<file path="config.mk">
export PLATFORM = asap7
export DESIGN_NAME = pattern_note_sequencer
export DESIGN_NICKNAME = d
export VERILOG_FILES = /design/src/rtl/pattern_note_sequencer_pkg.sv /design/src/rtl/note_envelope.sv /design/src/rtl/note_table.sv /design/src/rtl/pattern_note_sequencer.sv
export SDC_FILE = /design/constraint.sdc
export NUM_CORES = 1
export LEC_CHECK = 0
export BUFFER_PORTS_ARGS = -buffer_cell BUFx2_ASAP7_75t_R
export CAP_MARGIN = 20
export CELL_PAD_IN_SITES_DETAIL_PLACEMENT = 1
export CELL_PAD_IN_SITES_GLOBAL_PLACEMENT = 1
export CORE_AREA = 2 2 26.7 17.1
export CORNER = BC
export DETAILED_ROUTE_END_ITERATION = 10
export DIE_AREA = 0 0 28.7 19.1
export PLACE_DENSITY = 0.81
export REMOVE_ABC_BUFFERS = 1
export SYNTH_ARGS = -nofsm -noshare
export SYNTH_HDL_FRONTEND = slang
export SYNTH_SLANG_ARGS = --single-unit
</file>
<file path="constraint.sdc">
# times in ps, capacitances in fF
create_clock -name i_clk -period 1100 [get_ports i_clk]
set_input_delay 165 -clock i_clk [delete_from_list [all_inputs] [get_ports i_clk]]
set_output_delay 165 -clock i_clk [all_outputs]
set_load 3 [all_outputs]
</file>
<file path="src/rtl/pattern_note_sequencer_pkg.sv">
// Note codes and the semitone base-increment table shared by the voice
// channels. Code 0 is a rest; code n>0 is semitone n-1 counted up from C2.
package pattern_note_sequencer_pkg;

  localparam int NOTE_W = 6;

  localparam logic [NOTE_W-1:0] NOTE_RST = 6'd0;
  localparam logic [NOTE_W-1:0] NOTE_C2  = 6'd1;
  localparam logic [NOTE_W-1:0] NOTE_C3  = 6'd13;
  localparam logic [NOTE_W-1:0] NOTE_C4  = 6'd25;
  localparam logic [NOTE_W-1:0] NOTE_E4  = 6'd29;
  localparam logic [NOTE_W-1:0] NOTE_G4  = 6'd32;
  localparam logic [NOTE_W-1:0] NOTE_A4  = 6'd34;
  localparam logic [NOTE_W-1:0] NOTE_C5  = 6'd37;

  // 32-bit phase increments for the C2 octave at a 48 kHz sample rate
  function automatic logic [31:0] note_base(input logic [3:0] semi);
    logic [31:0] inc;
    case (semi)
      4'd0:    inc = 32'd5852430;
      4'd1:    inc = 32'd6200500;
      4'd2:    inc = 32'd6569152;
      4'd3:    inc = 32'd6959817;
      4'd4:    inc = 32'd7373653;
      4'd5:    inc = 32'd7812098;
      4'd6:    inc = 32'd8276669;
      4'd7:    inc = 32'd8768801;
      4'd8:    inc = 32'd9290193;
      4'd9:    inc = 32'd9842633;
      4'd10:   inc = 32'd10427915;
      4'd11:   inc = 32'd11048000;
      default: inc = 32'd0;
    endcase
    return inc;
  endfunction

endpackage

</file>
<file path="src/rtl/note_envelope.sv">
// Hold/decay amplitude generator: load jumps to level, then holds for a
// number of ticks and decays linearly, saturating at zero.
module note_envelope #(
  parameter int ENV_W  = 9,
  parameter int HOLD_W = 4
) (
  input  logic              i_clk,
  input  logic              i_rst,
  input  logic              i_tick_stb,
  input  logic              i_load,
  input  logic [ENV_W-1:0]  i_level,
  input  logic [HOLD_W-1:0] i_hold,
  input  logic [ENV_W-1:0]  i_decay,
  output logic [ENV_W-1:0]  o_env
);

  logic [ENV_W-1:0]  env_q,  env_d;
  logic [HOLD_W-1:0] hold_q, hold_d;

  always_comb begin
    env_d  = env_q;
    hold_d = hold_q;
    // load outranks a coincident tick so a fresh note always starts at level
    if (i_load) begin
      env_d  = i_level;
      hold_d = '0;
    end else if (i_tick_stb) begin
      if (hold_q < i_hold)        hold_d = hold_q + 1'b1;
      else if (env_q > i_decay)   env_d  = env_q - i_decay;
      else                        env_d  = '0;
    end
  end

  always_ff @(posedge i_clk or posedge i_rst) begin
    if (i_rst) begin
      env_q  <= '0;
      hold_q <= '0;
    end else begin
      env_q  <= env_d;
      hold_q <= hold_d;
    end
  end

  assign o_env = env_q;

endmodule

</file>
<file path="src/rtl/note_table.sv">
// Converts a note code to the phase-accumulator increment; rests give 0.
module note_table
  import pattern_note_sequencer_pkg::*;
(
  input  logic [NOTE_W-1:0] i_note,
  output logic [31:0]       o_phase_delta
);

  logic [NOTE_W-1:0] step;
  logic [3:0]        semi;
  logic [2:0]        oct;

  always_comb begin
    step = i_note - 6'd1;
    semi = 4'(step % 6'd12);
    oct  = 3'(step / 6'd12);
    if (i_note == NOTE_RST) o_phase_delta = 32'd0;
    else                    o_phase_delta = note_base(semi) << oct;
  end

endmodule

</file>
<file path="src/rtl/pattern_note_sequencer.sv">
// Programmable one-voice note sequencer: pattern RAM, one-shot/loop playback
// and a per-note hold/decay envelope feeding the phase accumulator and mixer.
module pattern_note_sequencer
  import pattern_note_sequencer_pkg::*;
#(
  parameter  int DEPTH  = 16,
  parameter  int LEN_W  = 5,
  parameter  int ENV_W  = 9,
  parameter  int HOLD_W = 4,
  localparam int AW     = $clog2(DEPTH)
) (
  input  logic              i_clk,
  input  logic              i_rst,
  input  logic              i_tick_stb,
  input  logic              i_note_stb,
  input  logic              i_start,
  input  logic              i_stop,
  input  logic              i_loop,
  input  logic [AW-1:0]     i_last,
  input  logic              i_wr_en,
  input  logic [AW-1:0]     i_wr_addr,
  input  logic [NOTE_W-1:0] i_wr_note,
  input  logic [LEN_W-1:0]  i_wr_len,
  input  logic [ENV_W-1:0]  i_env_level,
  input  logic [HOLD_W-1:0] i_env_hold,
  input  logic [ENV_W-1:0]  i_env_decay,
  output logic [31:0]       o_phase_delta,
  output logic [NOTE_W-1:0] o_note,
  output logic              o_new_note,
  output logic [AW-1:0]     o_index,
  output logic [ENV_W-1:0]  o_envelope,
  output logic              o_busy,
  output logic              o_done
);

  localparam logic [0:0] S_IDLE = 1'b0;
  localparam logic [0:0] S_PLAY = 1'b1;

  logic [0:0]       state_q,    state_d;
  logic [AW-1:0]    index_q,    index_d;
  logic [LEN_W-1:0] dur_q,      dur_d;
  logic             new_note_q, new_note_d;
  logic             done_q,     done_d;

  logic [NOTE_W-1:0] note_mem [DEPTH];
  logic [LEN_W-1:0]  len_mem  [DEPTH];
  logic [NOTE_W-1:0] cur_note;
  logic [LEN_W-1:0]  cur_len;
  logic [ENV_W-1:0]  env;

  // Pattern RAM is intentionally unreset; reads are combinational at index
  always_ff @(posedge i_clk) begin
    if (i_wr_en) begin
      note_mem[i_wr_addr] <= i_wr_note;
      len_mem[i_wr_addr]  <= i_wr_len;
    end
  end

  assign cur_note = note_mem[index_q];
  assign cur_len  = len_mem[index_q];

  always_comb begin
    state_d    = state_q;
    index_d    = index_q;
    dur_d      = dur_q;
    new_note_d = 1'b0;
    done_d     = 1'b0;
    if (i_stop) begin
      state_d = S_IDLE;
    end else if (i_start) begin
      state_d    = S_PLAY;
      index_d    = '0;
      dur_d      = '0;
      new_note_d = 1'b1;
    end else if (state_q == S_PLAY && i_note_stb) begin
      if (dur_q == cur_len) begin
        dur_d = '0;
        if (index_q == i_last) begin
          if (i_loop) begin
            index_d    = '0;
            new_note_d = 1'b1;
          end else begin
            state_d = S_IDLE;
            done_d  = 1'b1;
          end
        end else begin
          // a lowered i_last below index lets this wrap mod DEPTH
          index_d    = index_q + 1'b1;
          new_note_d = 1'b1;
        end
      end else begin
        dur_d = dur_q + 1'b1;
      end
    end
  end

  always_ff @(posedge i_clk or posedge i_rst) begin
    if (i_rst) begin
      state_q    <= S_IDLE;
      index_q    <= '0;
      dur_q      <= '0;
      new_note_q <= 1'b0;
      done_q     <= 1'b0;
    end else begin
      state_q    <= state_d;
      index_q    <= index_d;
      dur_q      <= dur_d;
      new_note_q <= new_note_d;
      done_q     <= done_d;
    end
  end

  note_envelope #(
    .ENV_W  (ENV_W),
    .HOLD_W (HOLD_W)
  ) u_env (
    .i_clk      (i_clk),
    .i_rst      (i_rst),
    .i_tick_stb (i_tick_stb),
    .i_load     (new_note_q),
    .i_level    (i_env_level),
    .i_hold     (i_env_hold),
    .i_decay    (i_env_decay),
    .o_env      (env)
  );

  note_table u_table (
    .i_note        (o_note),
    .o_phase_delta (o_phase_delta)
  );

  assign o_busy     = (state_q == S_PLAY);
  assign o_note     = o_busy ? cur_note : NOTE_RST;
  assign o_envelope = (o_busy && o_note != NOTE_RST) ? env : '0;
  assign o_new_note = new_note_q;
  assign o_done     = done_q;
  assign o_index    = index_q;

endmodule

</file>
* Word-level counts from Yosys, hierarchy flattened
Memories as Yosys holds them, arrays and structs flattened.
Cells that the tools add are included.
** Storage, ports and cells
- Register bits :: 25
- Word-level logic and storage cells :: 81
- Output and inout bits :: 54
- Bits in read-only memories :: 384
- Bits in writable memories :: 176
- Memories kept :: 3
- Input bits :: 49
** Cells by class
- Shifts and indexed selects :: 1
- Eq/ne operators :: 5
- $add $sub $neg :: 5
- Magnitude comparators :: 2
- Reduce and logical (&&, ||, !) cells :: 16
- Bitwise gates (word level) :: 1
- Div/mod/pow operators :: 2
- Mux-type cells :: 39
** Memories
- (no name shown) :: depth 16, bits a word 24, rd ports 1, clocked after memory_dff 0, wr ports 0, RTL line pattern_note_sequencer_pkg.sv:19 : case (semi)
- note_mem :: depth 16, bits a word 6, rd ports 1, clocked after memory_dff 0, wr ports 1, RTL line pattern_note_sequencer.sv:45 : logic [NOTE_W-1:0] note_mem [DEPTH];
- len_mem :: depth 16, bits a word 5, rd ports 1, clocked after memory_dff 0, wr ports 1, RTL line pattern_note_sequencer.sv:46 : logic [LEN_W-1:0] len_mem [DEPTH];
** Operator list (count)
- 2-to-1 mux 32 bit :: 2
- 2-to-1 mux 9 bit :: 5
- 2-to-1 mux 4 bit :: 8
- << shifter 32 x 3 -> 32 bit :: 1
- 2-to-1 mux 1 bit :: 20
- 2-to-1 mux 5 bit :: 3
- greater-than comparator 9 bit :: 1
- nonzero test 3 bit :: 3
- subtractor 9 bit :: 1
- adder 4 x 1 -> 4 bit (second input constant) :: 2
- AND reduction 4 bit :: 2
- nonzero test 2 bit :: 4
- divider 6 x 4 -> 6 bit (second input constant) :: 1
- zero test 6 bit :: 1
- remainder unit 6 x 4 -> 6 bit (second input constant) :: 1
- 2-to-1 mux 6 bit :: 1
- != test 3 bit (second input constant) :: 2
- AND reduction 2 bit :: 3
- nonzero test 6 bit :: 1
- subtractor 6 x 1 -> 6 bit (second input constant) :: 1
- adder 5 x 1 -> 5 bit (second input constant) :: 1
- == test 5 bit :: 1
- == test 4 bit :: 1
- < comparator 4 bit :: 1
- 3 further kinds :: 4

* Logic depth before layout (Yosys ltp)
An unclocked memory read counts as a cell.
- Depth after elaboration :: 8
- Mapped depth :: 18

* By module
From an unflattened synthesis, not the netlist that was laid out.
** Second synthesis, totals
- Cells, all modules :: 1650
- Area total of the unflattened synthesis :: 200.358 um^2
** Modules (own cells, without submodules)
- pattern_note_sequencer :: times used 1, area an instance 134.326 um^2, cells each 1078, sequential area each 55.871 um^2
- note_table :: times used 1, area an instance 42.180 um^2, cells each 393, sequential area each 0.000 um^2
- note_envelope :: times used 1, area an instance 23.853 um^2, cells each 179, sequential area each 4.928 um^2

* Worst setup path before layout
No wires, ideal clock.
- Path kind :: register to output
- Start :: reg index_q[0], in the netlist o_index[0]
- End :: out o_phase_delta[12]
- Data required time :: 935.0 ps
- Setup slack :: 542.5 ps
- Path buffers :: 4
- Arrival :: 392.5 ps
- Stages on the path, launching flop included :: 18
- Cells stage by stage :: DFFASRHQNx1 BUFx6f BUFx6f AND2x2 AO21x1 AO22x1 OR4x1 AND2x4 INVx6 AO32x1 BUFx3 AOI211x1 BUFx3 AO21x2 OA22x2 OA211x2 AO21x1 AO32x1
** Between the ends
- Cells in the longest elaborated chain, start to end :: 8
** Ends and longest elaborated chain
- from (decl) :: RTL line pattern_note_sequencer.sv:40 : logic [AW-1:0] index_q, index_d;
- from (signal assigned) :: RTL line pattern_note_sequencer.sv:106 : index_q <= index_d;
- memory read (16 x 6 bit) (*)
- 2-to-1 mux 6 bit (*) :: RTL line pattern_note_sequencer.sv:133 : assign o_note = o_busy ? cur_note : NOTE_RST;
- net o_note[3] :: RTL line pattern_note_sequencer.sv:28 : output logic [NOTE_W-1:0] o_note,
- subtractor 6 x 1 -> 6 bit :: RTL line note_table.sv:14 : step = i_note - 6'd1;
- remainder unit 6 x 4 -> 6 bit :: RTL line note_table.sv:15 : semi = 4'(step % 6'd12);
- memory read (16 x 24 bit)
- 2-to-1 mux 32 bit :: RTL line note_table.sv:17 : if (i_note == NOTE_RST) o_phase_delta = 32'd0;
- << shifter 32 x 3 -> 32 bit :: RTL line note_table.sv:18 : else o_phase_delta = note_base(semi) << oct;
- 2-to-1 mux 32 bit (*) :: RTL line note_table.sv:17
- to (decl) :: RTL line pattern_note_sequencer.sv:27 : output logic [31:0] o_phase_delta,
The timed path passes the listed nets; every way through them passes the cells marked *. The select of a mux whose other input is x is not followed.

* Final worst setup path
- Start :: reg index_q[0], in the netlist o_index[0]
- End :: out o_phase_delta[11]
** Between the ends
- Cells in the longest elaborated chain, start to end :: 8
** Ends and longest elaborated chain (RTL line)
- memory read (16 x 6 bit) (*)
- 2-to-1 mux 6 bit (*) :: pattern_note_sequencer.sv:133
- subtractor 6 x 1 -> 6 bit :: note_table.sv:14
- remainder unit 6 x 4 -> 6 bit :: note_table.sv:15
- memory read (16 x 24 bit)
- 2-to-1 mux 32 bit :: note_table.sv:17
- << shifter 32 x 3 -> 32 bit :: note_table.sv:18
- 2-to-1 mux 32 bit (*) :: note_table.sv:17
Every way passes the cells marked *; elsewhere a longest branch is shown, timed or not. The select of a mux whose other input is x is not followed.

==> run_results.csv <==
group,metric,value,unit
outcome,outcome,"complete, no violations",
sta,tns,0,ps
drt,m4_length,608,µm
global_route,grt_pass1_vias,12112,
setup_path,start_kind,"register",
sta,max_freq,1070,MHz
setup_path,slowest_delay,104,ps
drt,route.detailed.drc,0,
cts,clk_path_buf_depth,3,
synth,syn_inst,1444,
cts,clk_pin_slew_worst_paths,18,ps
global_route,grtUsagem4,0.0365,
global_route,grt_overflow,0,
floorplanning,die_x,28.7,µm
layout,layout_common_cells,"AO21x1 (182), DFFHQNx1 (176), NAND2x1 (158)",
drt,drtAntennaViolNets,0,
drt,firstDrtPassIters,4,
drt,drt_wl_total,4.53,mm
sta,setup_slack,167,ps
cts,postCtsHoldBufs,0,
layout,final_common_cell,"AO21x1",
sta,max_slew_margin,0.129,
global_route,grtUsagem3,0.164,
placed_design,place_congestion,0.602,
floorplanning,core,366,µm²
placed_design,port_buffers,98,
worst_hold_path,hold_class,"register to register",
layout,nFillCells,2465,
drt,route.m3.wl,1.86,mm
synth,ys_types,51,
global_route,top_usage_layer,"M2",
layout,nNetsFinal,1529,
synth,synth.area.top_cells,"DFFHQNx1 (28%), AO21x1 (8.8%), NAND2x1 (7.6%)",
synth,synth_area,181,µm²
cts,root_buffer,"BUFx8",
layout,final_core_util,0.517,
floorplanning,start_util,0.495,
setup_path,crit_path_cell_trace,"BUFx6f > INVx2 > AO211x2 > AO33x2 > OR3x1 > INVx1 > OR4x1 > INVx1 > AO221x1 > NOR2x1 > AO21x1 > AO221x1 > AO32x1 > BUFx2",
worst_hold_path,min_path_cells,1,
drt,wl_m2,1.93,mm
cts,cts_tree,"built",
sta,rsz0062_at_grt,"no",
cts,clk_latency,63,ps
sta,final-setup-viol-count,0,
synth,synth.ff_latch_count,201,
pwr,power_density,9980,mW/mm²
setup_path,worstPathRequired,935,ps
job,maxCapViolCount,0,
sta,finalClockSkew,6.72,ps
floorplanning,io_pins,103,
cts,cts_made_buffers,12,
placed_design,dp.cells,1572,
sta,drv_slew,0,
pwr,peakVddDrop,3880,µV
setup_path,cp_max_fo,93,
pwr,p_leak,114,nW
synth,synth_seq_area_share,0.336,
synth,synth_top_area_share,0.283,
drt,avgViaCountPerCell,8.55,
cts,cts_resized,0,
setup_path,worst_setup_path_end_kind,"output pin",
placed_design,place_ws,281,ps
floorplanning,rows,55,
cts,cts_sinks,201,
synth,yosys.area.top_type,"DFFHQNx1",
synth,syn_avg_cell_area,0.125,µm²
floorplanning,die_y,19.1,µm
sta,tightest_slew,279,ps
floorplanning,die_area,548,µm²
synth,ys_async_sr_fraction,0.124,
drt,vias,13607,
global_route,grt_pass1_wl,6.86,mm
synth,ys.flop_type,"DFFHQNx1",
sta,hold_viol_final,0,
global_route,use_m2,0.255,
setup_path,cp.arrival,768,ps
pwr,fin_total_pwr,0.00188,W
setup_path,path_class,"register to output pin",
global_route,grt_max_degree,94,
setup_path,slowest_stage,"INVx2",
drt,drtIter0Drc,431,
drt,wire_per_inst,2.85,µm
layout,final_cells,1591,
global_route,grt_use_total,0.0962,
layout,area_growth,4.33,%
sta,finalCritPeriodShare,0.848,
cts,cts-htree-levels,1,
placed_design,hpwl,3.17,mm
synth,ys_warn_count,1,
sta,period_minus_slack,933,ps
setup_path,ff2ff_path_depth,13,
layout,num_antenna_cells,0,
layout,multiInputGateArea,107,µm²
layout,drive_gt1_frac,0.346,
layout,ff_latch_area,60.8,µm²
cts,cts_setup_buffers,0,
## per-stage QoR
step           hold WS (ps)  area, µm²
6_report               37.5        189
5_1_grt                39.1        189
4_1_cts                37.9        189
3_5_place_dp           36.9        184
3_3_place_gp           35.9        184
2_1_floorplan          35.1        173
## synthesized netlist by cell type, drive strengths merged (17+ instances only)
| cell type | number |
|---|---|
| OA211 | 68 |
| DFFHQN | 176 |
| AO221 | 17 |
| AND3 | 35 |
| INV | 88 |
| NAND2 | 158 |
| OR2 | 21 |
| AND2 | 89 |
| OR3 | 43 |
| BUF | 111 |
| AO21 | 183 |
| OA21 | 133 |
| NOR2 | 108 |
| DFFASRHQN | 25 |
## cell families after synthesis
kind of cell,count (synthesis),share of synthesized area
AO/OA/AOI/OAI,506,0.310
AND/OR/NAND/NOR,492,0.245
flip-flops,201,0.336
buffers and inverters,199,0.0707
XOR/XNOR,29,0.0257
adder cells (fa/ha/maj),15,0.0125
other,2,0.000483
## sequential cells by signal, summed over array words and instances, names as in the netlist
name,flops
dur_q,5
o_busy,1
o_done,1
note_mem,96
u_env.hold_q,4
len_mem,80
o_index,4
o_new_note,1
u_env.o_env,9
## power breakdown
part	internal, W	total [W]	switching [W]
clock	0.000108	0.000209	0.000101
combinational	0.000598	0.00124	0.000643
sequential	0.000373	0.000434	0.0000612
total	0.00108	0.00188	0.000805
## critical path, delay by kind of cell (launching register included)
family / cells / cell delay [ps]
AO/OA/AOI/OAI: 6 / 225
buffers and inverters: 5 / 226
flip-flops: 1 / 43
AND/OR/NAND/NOR: 3 / 135
## routing by layer
layer / vias to the layer above / part of all wire
M1: 5038 / -
M2: 7570 / 0.43
M3: 884 / 0.41
M4: 115 / 0.13
M5: 0 / 0.028
M6: 0 / 0
M7: - / 0
## worst paths after layout
check                               start                end  slack, ps
setup / recovery               o_index[0]  o_phase_delta[11]        167
hold / removal             note_mem[5][0]     note_mem[5][0]         37
setup reg to reg               o_index[0]         o_index[3]        545
hold reg to reg            note_mem[5][0]     note_mem[5][0]         37
max in group asynchronous           i_rst     u_env.o_env[8]        926
min in group asynchronous           i_rst           dur_q[0]        144
## final cells by class
class                      count  area share
clock buffer                  17      0.0224
clock inverter                 2     0.00239
inverter                      88      0.0213
multi-input combinational   1042       0.568
sequential                   201       0.322
tap                          110      0.0170
tie                           29     0.00671
timing repair buffer         102      0.0400
Power figures use the tool's default switching activity.
